==> src/rtl/isp_uart_pkg.sv <==
// Shared types and helpers for the ISP UART byte transmitter.
// Optional parity support is selected with the ISP_UART_PARITY_EN macro.
package isp_uart_pkg;

    localparam logic ISP_UART_IDLE_LEVEL = 1'b1;

    typedef enum logic [2:0] {
        IDLE,
        START,
        DATA,
`ifdef ISP_UART_PARITY_EN
        PARITY,
`endif
        STOP,
        GAP
    } tx_state_e;

    // Zero-padding narrower words does not change the XOR, so one width serves 5..9 bits.
    function automatic logic even_parity(input logic [8:0] data);
        return ^data;
    endfunction

endpackage

==> src/rtl/isp_byte_fifo.sv <==
// Synchronous FIFO with async active-high reset; pointers carry one extra
// wrap bit so full and empty are distinguishable.
module isp_byte_fifo #(
    parameter int WIDTH = 8,
    parameter int DEPTH = 16
) (
    input  logic                     clk,
    input  logic                     rst,
    input  logic                     push,
    input  logic [WIDTH-1:0]         push_data,
    input  logic                     pop,
    output logic [WIDTH-1:0]         pop_data,
    output logic                     full,
    output logic                     empty,
    output logic [$clog2(DEPTH):0]   level
);
    localparam int AW = $clog2(DEPTH);

    logic [WIDTH-1:0] mem [DEPTH];
    logic [AW:0]      wr_ptr;
    logic [AW:0]      rd_ptr;
    logic             do_push;
    logic             do_pop;

    assign level    = wr_ptr - rd_ptr;
    assign empty    = (wr_ptr == rd_ptr);
    assign full     = (wr_ptr[AW] != rd_ptr[AW]) && (wr_ptr[AW-1:0] == rd_ptr[AW-1:0]);
    assign do_push  = push && !full;
    assign do_pop   = pop && !empty;
    assign pop_data = mem[rd_ptr[AW-1:0]];

    always_ff @(posedge clk) begin
        if (do_push) begin
            mem[wr_ptr[AW-1:0]] <= push_data;
        end
    end

    always_ff @(posedge clk or posedge rst) begin
        if (rst) begin
            wr_ptr <= '0;
            rd_ptr <= '0;
        end else begin
            if (do_push) wr_ptr <= wr_ptr + 1'b1;
            if (do_pop)  rd_ptr <= rd_ptr + 1'b1;
        end
    end

endmodule

==> src/rtl/isp_uart_driver.sv <==
// UART byte transmitter feeding a SoC isp_uart_rx pin: FIFO front end, FSM,
// baud counter and shift register. Define ISP_UART_PARITY_EN for an even parity bit.
module isp_uart_driver
    import isp_uart_pkg::*;
#(
    parameter int CLK_DIV    = 8,
    parameter int DATA_BITS  = 8,
    parameter int STOP_BITS  = 1,
    parameter int IDLE_BITS  = 0,
    parameter int FIFO_DEPTH = 16
) (
    input  logic                          clk,
    input  logic                          rst,
    input  logic                          in_valid,
    input  logic [DATA_BITS-1:0]          in_data,
    output logic                          in_ready,
    output logic                          uart_tx,
    output logic                          busy,
    output logic [$clog2(FIFO_DEPTH):0]   fifo_level,
    output logic                          tx_done
);
    if (CLK_DIV < 2) begin : g_bad_clk_div
        $fatal(1, "isp_uart_driver: CLK_DIV must be >= 2");
    end
    if (DATA_BITS < 5 || DATA_BITS > 9) begin : g_bad_data_bits
        $fatal(1, "isp_uart_driver: DATA_BITS must be 5..9");
    end
    if (STOP_BITS < 1 || STOP_BITS > 2) begin : g_bad_stop_bits
        $fatal(1, "isp_uart_driver: STOP_BITS must be 1 or 2");
    end
    if (IDLE_BITS < 0 || IDLE_BITS > 15) begin : g_bad_idle_bits
        $fatal(1, "isp_uart_driver: IDLE_BITS must be 0..15");
    end
    if (FIFO_DEPTH < 2 || (FIFO_DEPTH & (FIFO_DEPTH - 1)) != 0) begin : g_bad_depth
        $fatal(1, "isp_uart_driver: FIFO_DEPTH must be a power of two >= 2");
    end

    localparam int                 BAUD_W    = $clog2(CLK_DIV);
    localparam logic [BAUD_W-1:0]  BAUD_LOAD = BAUD_W'(CLK_DIV - 1);
    localparam logic [3:0]         LAST_DATA = 4'(DATA_BITS - 1);
    localparam logic [3:0]         LAST_STOP = 4'(STOP_BITS - 1);
    localparam logic [3:0]         LAST_GAP  = 4'((IDLE_BITS > 0) ? IDLE_BITS - 1 : 0);

    tx_state_e              state, state_n;
    logic [BAUD_W-1:0]      baud, baud_n;
    logic [3:0]             bit_cnt, bit_n;
    logic [DATA_BITS-1:0]   shift, shift_n;
    logic                   tx_q, tx_n;
    logic                   done_q, done_n;
    logic                   pop;
    logic                   tick;
    logic                   full;
    logic                   empty;
    logic [DATA_BITS-1:0]   head;
`ifdef ISP_UART_PARITY_EN
    logic                   parity_q, parity_n;
`endif

    isp_byte_fifo #(
        .WIDTH (DATA_BITS),
        .DEPTH (FIFO_DEPTH)
    ) u_fifo (
        .clk       (clk),
        .rst       (rst),
        .push      (in_valid),
        .push_data (in_data),
        .pop       (pop),
        .pop_data  (head),
        .full      (full),
        .empty     (empty),
        .level     (fifo_level)
    );

    assign in_ready = !full;
    assign uart_tx  = tx_q;
    assign tx_done  = done_q;
    assign busy     = (state != IDLE) || !empty;
    assign tick     = (baud == '0);

    // tx_n is the line level for the state being entered, so uart_tx stays registered.
    always_comb begin
        state_n = state;
        baud_n  = baud;
        bit_n   = bit_cnt;
        shift_n = shift;
        tx_n    = tx_q;
        done_n  = 1'b0;
        pop     = 1'b0;
`ifdef ISP_UART_PARITY_EN
        parity_n = parity_q;
`endif
        if (state != IDLE) begin
            baud_n = tick ? BAUD_LOAD : baud - 1'b1;
        end
        case (state)
            IDLE: begin
                tx_n = ISP_UART_IDLE_LEVEL;
                if (!empty) begin
                    pop     = 1'b1;
                    shift_n = head;
`ifdef ISP_UART_PARITY_EN
                    parity_n = even_parity(9'(head));
`endif
                    baud_n  = BAUD_LOAD;
                    state_n = START;
                    tx_n    = 1'b0;
                end
            end
            START: begin
                if (tick) begin
                    state_n = DATA;
                    bit_n   = '0;
                    tx_n    = shift[0];
                end
            end
            DATA: begin
                if (tick) begin
                    if (bit_cnt == LAST_DATA) begin
`ifdef ISP_UART_PARITY_EN
                        state_n = PARITY;
                        tx_n    = parity_q;
`else
                        state_n = STOP;
                        tx_n    = ISP_UART_IDLE_LEVEL;
                        bit_n   = '0;
`endif
                    end else begin
                        shift_n = shift >> 1;
                        tx_n    = shift_n[0];
                        bit_n   = bit_cnt + 1'b1;
                    end
                end
            end
`ifdef ISP_UART_PARITY_EN
            PARITY: begin
                if (tick) begin
                    state_n = STOP;
                    tx_n    = ISP_UART_IDLE_LEVEL;
                    bit_n   = '0;
                end
            end
`endif
            STOP: begin
                tx_n = ISP_UART_IDLE_LEVEL;
                if (tick) begin
                    if (bit_cnt != LAST_STOP) begin
                        bit_n = bit_cnt + 1'b1;
                    end else if (IDLE_BITS > 0) begin
                        state_n = GAP;
                        bit_n   = '0;
                    end else begin
                        state_n = IDLE;
                        baud_n  = '0;
                        done_n  = 1'b1;
                    end
                end
            end
            GAP: begin
                tx_n = ISP_UART_IDLE_LEVEL;
                if (tick) begin
                    if (bit_cnt != LAST_GAP) begin
                        bit_n = bit_cnt + 1'b1;
                    end else begin
                        state_n = IDLE;
                        baud_n  = '0;
                        done_n  = 1'b1;
                    end
                end
            end
            default: begin
                state_n = IDLE;
                baud_n  = '0;
                tx_n    = ISP_UART_IDLE_LEVEL;
            end
        endcase
    end

    always_ff @(posedge clk or posedge rst) begin
        if (rst) begin
            state   <= IDLE;
            baud    <= '0;
            bit_cnt <= '0;
            shift   <= '0;
            tx_q    <= ISP_UART_IDLE_LEVEL;
            done_q  <= 1'b0;
`ifdef ISP_UART_PARITY_EN
            parity_q <= 1'b0;
`endif
        end else begin
            state   <= state_n;
            baud    <= baud_n;
            bit_cnt <= bit_n;
            shift   <= shift_n;
            tx_q    <= tx_n;
            done_q  <= done_n;
`ifdef ISP_UART_PARITY_EN
            parity_q <= parity_n;
`endif
        end
    end

endmodule

==> config.mk <==
export PLATFORM = asap7
export DESIGN_NAME = isp_uart_driver
export DESIGN_NICKNAME = d
export VERILOG_FILES = /design/src/rtl/isp_uart_pkg.sv /design/src/rtl/isp_byte_fifo.sv /design/src/rtl/isp_uart_driver.sv
export SDC_FILE = /design/constraint.sdc
export NUM_CORES = 1
export LEC_CHECK = 0
export ABC_AREA = 1
export BUFFER_PORTS_ARGS = -buffer_cell BUFx2_ASAP7_75t_R
export CAP_MARGIN = 30
export CORE_UTILIZATION = 57
export CORNER = TC
export DETAILED_ROUTE_END_ITERATION = 10
export PLACE_DENSITY = 0.79
export SLEW_MARGIN = 20
export SYNTH_ARGS = -nofsm -noshare
export SYNTH_HDL_FRONTEND = slang
export SYNTH_SLANG_ARGS = --single-unit
==> constraint.sdc <==
# times in ps, capacitances in fF
create_clock -name clk -period 335 [get_ports clk]
set_input_delay 100.5 -clock clk [delete_from_list [all_inputs] [get_ports clk]]
set_output_delay 100.5 -clock clk [all_outputs]
set_load 2 [all_outputs]
# After elaboration in Yosys (flattened, before gate mapping)

Memory sizes are Yosys's and may differ from the RTL's.
Index checks and enable logic that the tools add are counted.

Bits in registers: 30
Memories: 1
Bits in writable memories: 128
Output and inout bits: 9

Reduce and logical (&&, ||, !) cells: 18
Equal/unequal tests: 16
Add/sub/neg operators: 5
Mux-type cells: 35

Memory list:

| memory     | words | bits a word | rd ports | clocked after memory_dff | write ports | RTL line            | source |
|---|---|---|---|---|---|---|---|
| u_fifo.mem | 16    | 8           | 1        | 0                        | 1           | isp_byte_fifo.sv:19 | `logic [WIDTH-1:0] mem [DEPTH];` |

Operator list:

| operator              | number |
|---|---|
| $mux W3               | 11 |
| $mux W8               | 3 |
| $mux W4               | 5 |
| $pmux W8 S2           | 1 |
| $ne A2 B2 Y1 const B  | 6 |
| $pmux W3 S4           | 1 |
| $pmux W4 S3           | 1 |
| $mux W1               | 11 |
| $add A5 B1 Y5 const B | 2 |
| $pmux W3 S3           | 1 |
| $eq A3 B2 Y1 const B  | 2 |
| $logic_not A3 Y1      | 2 |
| $reduce_and A6 Y1     | 1 |
| $reduce_bool A3 Y1    | 2 |
| $eq A5 B5 Y1          | 1 |
| $reduce_and A5 Y1     | 1 |
| $sub A5 B5 Y5         | 1 |
| $add A4 B1 Y4 const B | 1 |
| $eq A4 B3 Y1 const B  | 1 |
| $eq A4 B4 Y1          | 1 |
| $ne A2 B1 Y1 const B  | 2 |
| $reduce_and A4 Y1     | 1 |
| $reduce_bool A4 Y1    | 1 |
| $reduce_or A2 Y1      | 2 |
| 10 further kinds      | 13 |

# Longest topological paths before layout

Gate-level depths: netlist of run 1.

Depth in word-level cells: 6
Gate-level depth with buffers: 10
Gate-level depth less buffers: 9

# Cells and area by module

A second synthesis of run 1 with hierarchy kept.

Cells, all modules: 1191
Area total of the unflattened synthesis: 161.430 µm²

Modules (own cells, without submodules):

| module          | cells each | area an instance (µm²) | sequential area each (µm²) | times used |
|---|---|---|---|---|
| isp_byte_fifo   | 1041       | 140.770                | 41.116                     | 1 |
| isp_uart_driver | 150        | 20.660                 | 7.203                      | 1 |

# Worst setup path before layout of run 1

No wires, ideal clock.

Path kind: flip-flop to output port
Start point: register u_fifo.rd_ptr[1]
End point: output fifo_level[4]
Arrival: 267.9 ps
Slack: -33.4 ps
Path buffers: 2
Stages on the path, launching flop included: 7
Path through: DFFASRHQNx1 > BUFx2 > INVx1 > BUFx2 > FAx1 > AO221x1 > XOR2x2

Word-level cells in the longest chain between the ends: 1

Ends and longest elaborated chain:

| element                  | RTL line              | source |
|---|---|---|
| start: declaration       | isp_byte_fifo.sv:21   | `logic [AW:0] rd_ptr;` |
| start signal: assignment | isp_byte_fifo.sv:44   | `if (do_pop) rd_ptr <= rd_ptr + 1'b1;` |
| $sub A5 B5 Y5            | isp_byte_fifo.sv:25   | `assign level = wr_ptr - rd_ptr;` |
| end: declaration         | isp_uart_driver.sv:19 | `output logic [$clog2(FIFO_DEPTH):0] fifo_level,` |

Every way passes these cells.

# Final worst setup path of run 1

Start point: register u_fifo.wr_ptr[0]
End point: output fifo_level[2]

Word-level cells in the longest chain between the ends: 1

Ends and longest elaborated chain:

| element                  | RTL line            | source |
|---|---|---|
| start: declaration       | isp_byte_fifo.sv:20 | `logic [AW:0] wr_ptr;` |
| start signal: assignment | isp_byte_fifo.sv:43 | `if (do_push) wr_ptr <= wr_ptr + 1'b1;` |
| $sub A5 B5 Y5            | isp_byte_fifo.sv:25 |  |

Every way passes these cells.

==> reports/results.ini, run 1 <==
[run_status]
status = finished with violations
violations = negative setup slack

[pwr]
p_comb_share_pct = 46.1
clkPwrFrac_pct = 17.9
total_power_mw = 2.93
intPower_mw = 1.71
seq_power_share_pct = 35.9
p_switching_mw = 1.22
swShare_pct = 41.7
p_leak_nw = 142
power_density_nw_per_um2 = 17800
ir_drop_uv = 7280

[sta]
timing.slew.headroom_pct = 54.1
setup_violations = 121
finalHoldViolations = 0
maxSlewViolCount = 0
tightestPinTransition_ps = 147
rsz0062_at_grt = true
period_share_pct = 126
fin_ws_ps = -87.5
whs_ps = 48.0
fmax_mhz = 2370
fin_crit_ps = 423
skew_ps = 11.4

[synth]
ys_top_cells_by_area = DFFHQNx1, NAND2x1, OAI21x1, NAND3x1, DFFASRHQNx1
yosysWarnings = 1
synthAdderAreaFrac_pct = 0.281
ys_top_cells_by_count = NAND2x1, INVx1, OAI21x1, DFFHQNx1, NAND3x1
synth.distinct_cells = 34
synth_compound_area_share_pct = 22.5
synth_area_per_cell_um2 = 0.125
synthFlopType = DFFHQNx1
yosys.area_share.simple_pct = 31.9
ys_ff_latch = 157
synth-async-reset-ratio_pct = 18.5
seq_area_frac_synth_pct = 33.2
synth_comb_area_leader = simple AND/OR/NAND/NOR gates
netlist_area_um2 = 145
synth-xor-area-share_pct = 1.88
synth_top_area_share_pct = 25.7
synth_largest_area_cell = DFFHQNx1
synth.most_common_cell = NAND2x1
syn_inst = 1160

[drt]
dr.first_iter.drc_count = 196
dr.pass1.iters = 4
avgRoutedWirePerCell_um = 2.35
wl_um = 3210
vias = 10200
drc = 0
routed_via_density = 7.50
ant_nets = 0

[floorplan]
die_area_um2 = 323
core_um2 = 249
die_w_um = 18.0
die_height_um = 18.0
boundaryPins = 20
num_rows = 58
initial_core_util_pct = 58.3

[placement]
dp_cells = 1291
placed_area_um2 = 151
port_buffers = 19
place.gp.congestion = 0.583
dp_hpwl_um = 1940

[setup_path]
critical_path_arrival_ps = 322
r2r-end = u_fifo.mem[9][5]
start_kind = flip-flop
cp_max_fo = 3
r2r_cells = 14
cp-end-kind = output pin
cp_data_required_time_ps = 235
r2r_start = u_fifo.wr_ptr[0]
rrSetupSlack_ps = -21
crit_type = flip-flop to output pin

[clock_network]
root_buffer = BUFx4
cts_max_level = 4
cts_max_path_buffers = 2
cts_tree = built
clkLatencyLatePin_ps = 91
clk_pin_slew_ps = 17
clock_sinks = 157
numCtsBuffers = 17

[finish]
layout.nets = 1246
drive_above_1_share_pct = 17.9
utilization_pct = 65.8
nFillCells = 1184
final_cells = 1362
antennaDiodeCount = 0
final_area_um2 = 164
area_growth_pct = 13.0

[min_path]
hold_path_class = primary input to asynchronous set/reset pin

[flow_run]
drv_cap = 0

[global_routing]
grt_max_degree = 38
grt.total_usage_pct = 11.5
gr-total-overflow = 0
grt_pass1_vias = 8958
grt_pass1_wl_um = 4710

-- cell families (layout without fill, tap and decap cells) --
group / Yosys count / count (layout)
and+or+nand+nor: 441 / 442
AOI/OAI and AO/OA: 287 / 287
xor gates and xnor gates: 17 / 17
other: 1 / 29
buffers and inverters: 255 / 312
adders and majority gates: 2 / 2
DFF: 157 / 157
-- power groups by stage --
stage	Combinational, mW	Clock, mW	Sequential (mW)
2_1_floorplan	1.09	0	1.06
3_3_place_gp	1.24	0	1.07
3_5_place_dp	1.25	0	1.07
4_1_cts	1.27	0.523	1.05
5_1_grt	1.40	0.542	1.06
6_report	1.35	0.525	1.05
-- per-layer routing --
| metal | track usage [%] | vias up | wire length, µm |
|---|---|---|---|
| M1 | - | 3809 | - |
| M2 | 27.6 | 5595 | 1080 |
| M3 | 23.7 | 743 | 1630 |
| M4 | 2.68 | 60 | 426 |
| M5 | 1.97 | 5 | 52 |
| M6 | 0.0192 | 5 | 0 |
| M7 | 0.140 | - | 15 |
-- per-stage QoR --
stage | TNS (ps) | setup WS, ps
6_report | -1657 | -87.5
5_1_grt | -2615 | -98.7
4_1_cts | -716 | -80.4
3_5_place_dp | -11.0 | -6.77
3_3_place_gp | -6.99 | -3.99
2_1_floorplan | -2.23 | -2.23
-- area by class of cell --
class	count	area, µm²	area share [%]
sequential	157	48.3	29.4
multi-input combinational	748	83.0	50.5
tap	116	3.38	2.06
clock buffer	18	3.81	2.32
clock inverter	14	2.57	1.56
inverter	160	7.23	4.40
timing repair buffer	120	14.7	8.94
tie	29	1.27	0.772
-- worst max path at each step --
stage                           from       endpoint  slack (ps)  cells past startpoint
floorplan           u_fifo.rd_ptr[2]  fifo_level[4]          -2                      6
global placement    u_fifo.wr_ptr[0]  fifo_level[3]          -4                      6
detailed placement  u_fifo.wr_ptr[0]  fifo_level[3]          -7                      6
CTS                 u_fifo.wr_ptr[0]  fifo_level[3]         -80                      6
global route        u_fifo.wr_ptr[0]  fifo_level[2]         -99                      6
finish              u_fifo.wr_ptr[0]  fifo_level[2]         -88                      6
-- worst max-delay path, stage by stage, from the launching register on --
cell	delay (ps)
DFFASRHQNx1	71
INVx2	17
NOR2x1	15
FAx1	38
FAx1	58
INVx1	17
BUFx3	21
-- cell usage in the layout (no fill, tap or decap), types with 4 or more instances in the layout --
cell type	n
TIEHIx1	29
OA21x2	6
NAND2x2	7
DFFHQNx1	128
AOI21x1	47
XOR2x2	12
BUFx10	20
OR3x1	36
BUFx3	58
OR2x2	5
AOI211x1	15
NOR2x2	6
AO21x1	59
NOR2x1	56
INVx1	150
INVx3	7
OAI22x1	4
OAI21x1	152
INVx2	5
DFFASRHQNx1	29
XNOR2x2	5
NAND3x1	99
NAND2x1	200
AND3x1	10
AND2x2	18
BUFx6f	34
BUFx12f	11
BUFx2	13
-- state kept, by name, indices dropped and copies added, names as in the netlist --
signal	count
u_fifo.mem	128
shift	8
u_fifo.rd_ptr	5
u_fifo.wr_ptr	5
bit_cnt	4
baud	3
state	2
tx_done	1
uart_tx	1
-- what timing repair did --
action | in CTS | in global routing
endpoints found under the hold margin | 0 | 0
gates resized for setup | 12 | 65
setup buffers | 9 | 18
pin swaps | 10 | 78
gates cloned | 0 | 13
setup endpoints to repair | 7 | 131
hold buffers | 0 | 0
No activity file was read; power rests on OpenSTA's default activity.
==> inputs of run 2 (changes only) <==
--- a/config.mk
+++ b/config.mk
@@ -8,10 +8,10 @@
 export ABC_AREA = 1
 export BUFFER_PORTS_ARGS = -buffer_cell BUFx2_ASAP7_75t_R
 export CAP_MARGIN = 30
-export CORE_UTILIZATION = 57
+export CORE_UTILIZATION = 63
 export CORNER = TC
 export DETAILED_ROUTE_END_ITERATION = 10
-export PLACE_DENSITY = 0.79
+export PLACE_DENSITY = 0.82
 export SLEW_MARGIN = 20
 export SYNTH_ARGS = -nofsm -noshare
 export SYNTH_HDL_FRONTEND = slang
==> constraint.sdc (replaced) <==
# times in ps, capacitances in fF
create_clock -name clk -period 450 [get_ports clk]
set_input_delay 135 -clock clk [delete_from_list [all_inputs] [get_ports clk]]
set_output_delay 135 -clock clk [all_outputs]
set_load 2 [all_outputs]
==> run 2 against run 1 <==
Compared with the run above:
- the flow now finishes without violations
- clock skew shrank 4.3 ps
- critical endpoint is now busy
- hold slack better by 12 ps
- highest routed layer is now M5
- utilization increased by 3.6 points
- sequential cell count unchanged
- setup slack better by 90 ps
- largest power group unchanged
- die area is 8.5% lower
- count of clock-buffer cells in the layout up 2
- combinational power decreased by 31%
- wire length down 8.7%
- largest cell class unchanged
- global-route usage up 0.46 points
- final cell count down 4.1%
==> reports/results.ini, run 2 (synthesis results as in run 1) <==
[finish]
layout.nets = 1197  ; -3.9%
final_area_um2 = 156  ; -5.1%
layout_common_cells = NAND2x1, INVx1, OAI21x1
drive_above_1_share_pct = 13.8  ; -4.1 points
area_growth_pct = 7.18
final_common_cell = NAND2x1
antennaDiodeCount = 0  ; unchanged
final_cells = 1306  ; -4.1%
largest_register_ffs = 128  ; unchanged
nFillCells = 1125  ; -5.0%
utilization_pct = 69.4  ; +3.6 points

[clock_network]
clkLatencyLatePin_ps = 87  ; -4 ps
clk_pin_slew_ps = 18  ; about the same
cts_max_path_buffers = 2  ; unchanged
root_buffer = BUFx4
cts_hold_buf = 0  ; unchanged
clock_sinks = 157  ; unchanged
cts_max_level = 4  ; unchanged
cts_tree = built
numCtsBuffers = 17  ; unchanged

[floorplan]
die_w_um = 17.2  ; -4.3%
core_um2 = 225  ; -10%
boundaryPins = 20  ; unchanged
die_height_um = 17.2  ; -4.3%
num_rows = 55  ; -5.2%
initial_core_util_pct = 64.7  ; +6.5 points
die_area_um2 = 295  ; -8.5%

[drt]
routed_via_density = 7.44  ; -0.80%
vias = 9719  ; -4.9%
wl_um = 2930  ; -8.7%
avgRoutedWirePerCell_um = 2.24  ; -4.8%
wl_m4_um = 338  ; -21%
dr_wl_m3_um = 1500  ; -8.0%
drc = 0  ; unchanged
ant_nets = 0  ; unchanged
wl_m2_um = 1050  ; -3.0%
dr.pass1.iters = 3  ; -1
dr.first_iter.drc_count = 180  ; -8.2%

[setup_path]
cp_max_fo = 3  ; unchanged
cp_data_required_time_ps = 315  ; +81 ps
crit_type = flip-flop to output pin
crit_slowest_cell = DFFASRHQNx1
cpLargestDelayFamily = simple AND/OR/NAND/NOR gates
crit_path_max_incr_delay_ps = 67  ; -4 ps
critical_path_arrival_ps = 313  ; -9 ps
cpMostUsedCell = BUFx3
timing.critical_path.cells = BUFx3 > XOR2x2 > NOR2x1 > NAND2x2 > NOR2x2 > NAND2x1 > BUFx3
worst-path-buf-inv = 2  ; -1
start_kind = flip-flop
cp-end-kind = output pin

[min_path]
hold_path_class = flip-flop to flip-flop

[global_routing]
grt_max_degree = 51  ; +34%
gr-total-overflow = 0  ; unchanged
grt_pass1_vias = 8712  ; -2.7%
grt_pass1_wl_um = 4530  ; -3.8%
grt.total_usage_pct = 12.0  ; +0.46 points

[sta]
fmax_mhz = 2230
finalHoldViolations = 0  ; unchanged
maxSlewViolCount = 0  ; unchanged
timing.slew.headroom_pct = 55.9  ; +1.8 points
setup_violations = 0  ; -100%
period_share_pct = 99.5
skew_ps = 7.06  ; -4.35 ps
rsz0062_at_grt = true
fin_crit_ps = 448
tightestPinTransition_ps = 141  ; -5.87 ps

[pwr]
p_switching_uw = 879  ; -28%
seq_power_share_pct = 36.7  ; +0.8 points
p_leak_nw = 124  ; -13%
power_density_nw_per_um2 = 13700  ; -23%
p_comb_share_pct = 43.7  ; -2.4 points
intPower_mw = 1.25  ; -27%
clkPwrFrac_pct = 19.6  ; +1.7 points
total_power_mw = 2.13  ; -27%
swShare_pct = 41.2  ; -0.47 points
ir_drop_uv = 5960  ; -18%

[placement]
dp_cells = 1253  ; -2.9%
place.gp.congestion = 0.567  ; -2.8%
placed_area_um2 = 147  ; -2.7%
dp_hpwl_um = 1810  ; -6.5%
port_buffers = 19  ; unchanged

[flow_run]
drv_cap = 0  ; unchanged

[run_status]
status = complete, no violations

[run 2: cell types whose count changed in the layout (fill, tap and decap cells not counted), sizes merged]
cell,delta
INV,-3
BUF,-46
NAND2,-1
[run 2: power groups by stage]
stage	Sequential [mW]	Combinational (mW)	Clock, mW
after floorplan	0.787	0.811	0
after detailed placement	0.801	0.889	0
after CTS	0.782	0.913	0.417
after global routing	0.790	0.971	0.430
after global placement	0.798	0.881	0
final	0.782	0.932	0.417
[run 2: worst paths after layout]
check / startpoint / endpoint / slack [ps] / cells after the start
worst max-delay path: u_fifo.wr_ptr[0] / busy / 2 / 7
worst min-delay path: uart_tx / uart_tx / 60 / 1
worst max register to register: state[0] / shift[1] / 86 / 9
worst min register to register: uart_tx / uart_tx / 60 / 1
max in group asynchronous: rst / shift[0] / 280 / 3
min in group asynchronous: rst / u_fifo.rd_ptr[4] / 75 / 2
[run 2: final cells by class]
type	instances	area [µm²]	share of cell area (%)
Clock inverter	11	2.33	1.50
Tie cell	29	1.27	0.814
Timing Repair Buffer	72	6.65	4.27
Inverter	160	7.16	4.60
Clock buffer	20	4.45	2.85
Tap cell	110	3.21	2.06
Sequential cell	157	48.3	31.0
Multi-Input combinational cell	747	82.4	52.9
[run 2: layer usage]
layer	up-vias	part of all wire, %	track usage [%]
M7	-	0	0
M6	0	0	0
M5	0	1.4	1.78
M4	45	12	2.68
M3	620	51	25.5
M2	5344	36	28.1
M1	3710	-	-
[run 2: timing repair]
action | CTS | global route
setup buffers | 8 | 14
pin swaps | 4 | 6
endpoints found under the setup margin | 4 | 5
gates resized for setup | 7 | 5
gates cloned | 0 | 0
[run 2: through the flow]
stage / hold slack [ps] / worst slack [ps] / setup TNS [ps]
global route: 61.2 / -9.21 / -25.2
global placement: 58.7 / 56.4 / 0
CTS: 58.9 / -3.58 / -3.58
finish: 59.5 / 2.34 / 0
detailed placement: 59.7 / 49.1 / 0
floorplan: 56.5 / 47.1 / 0
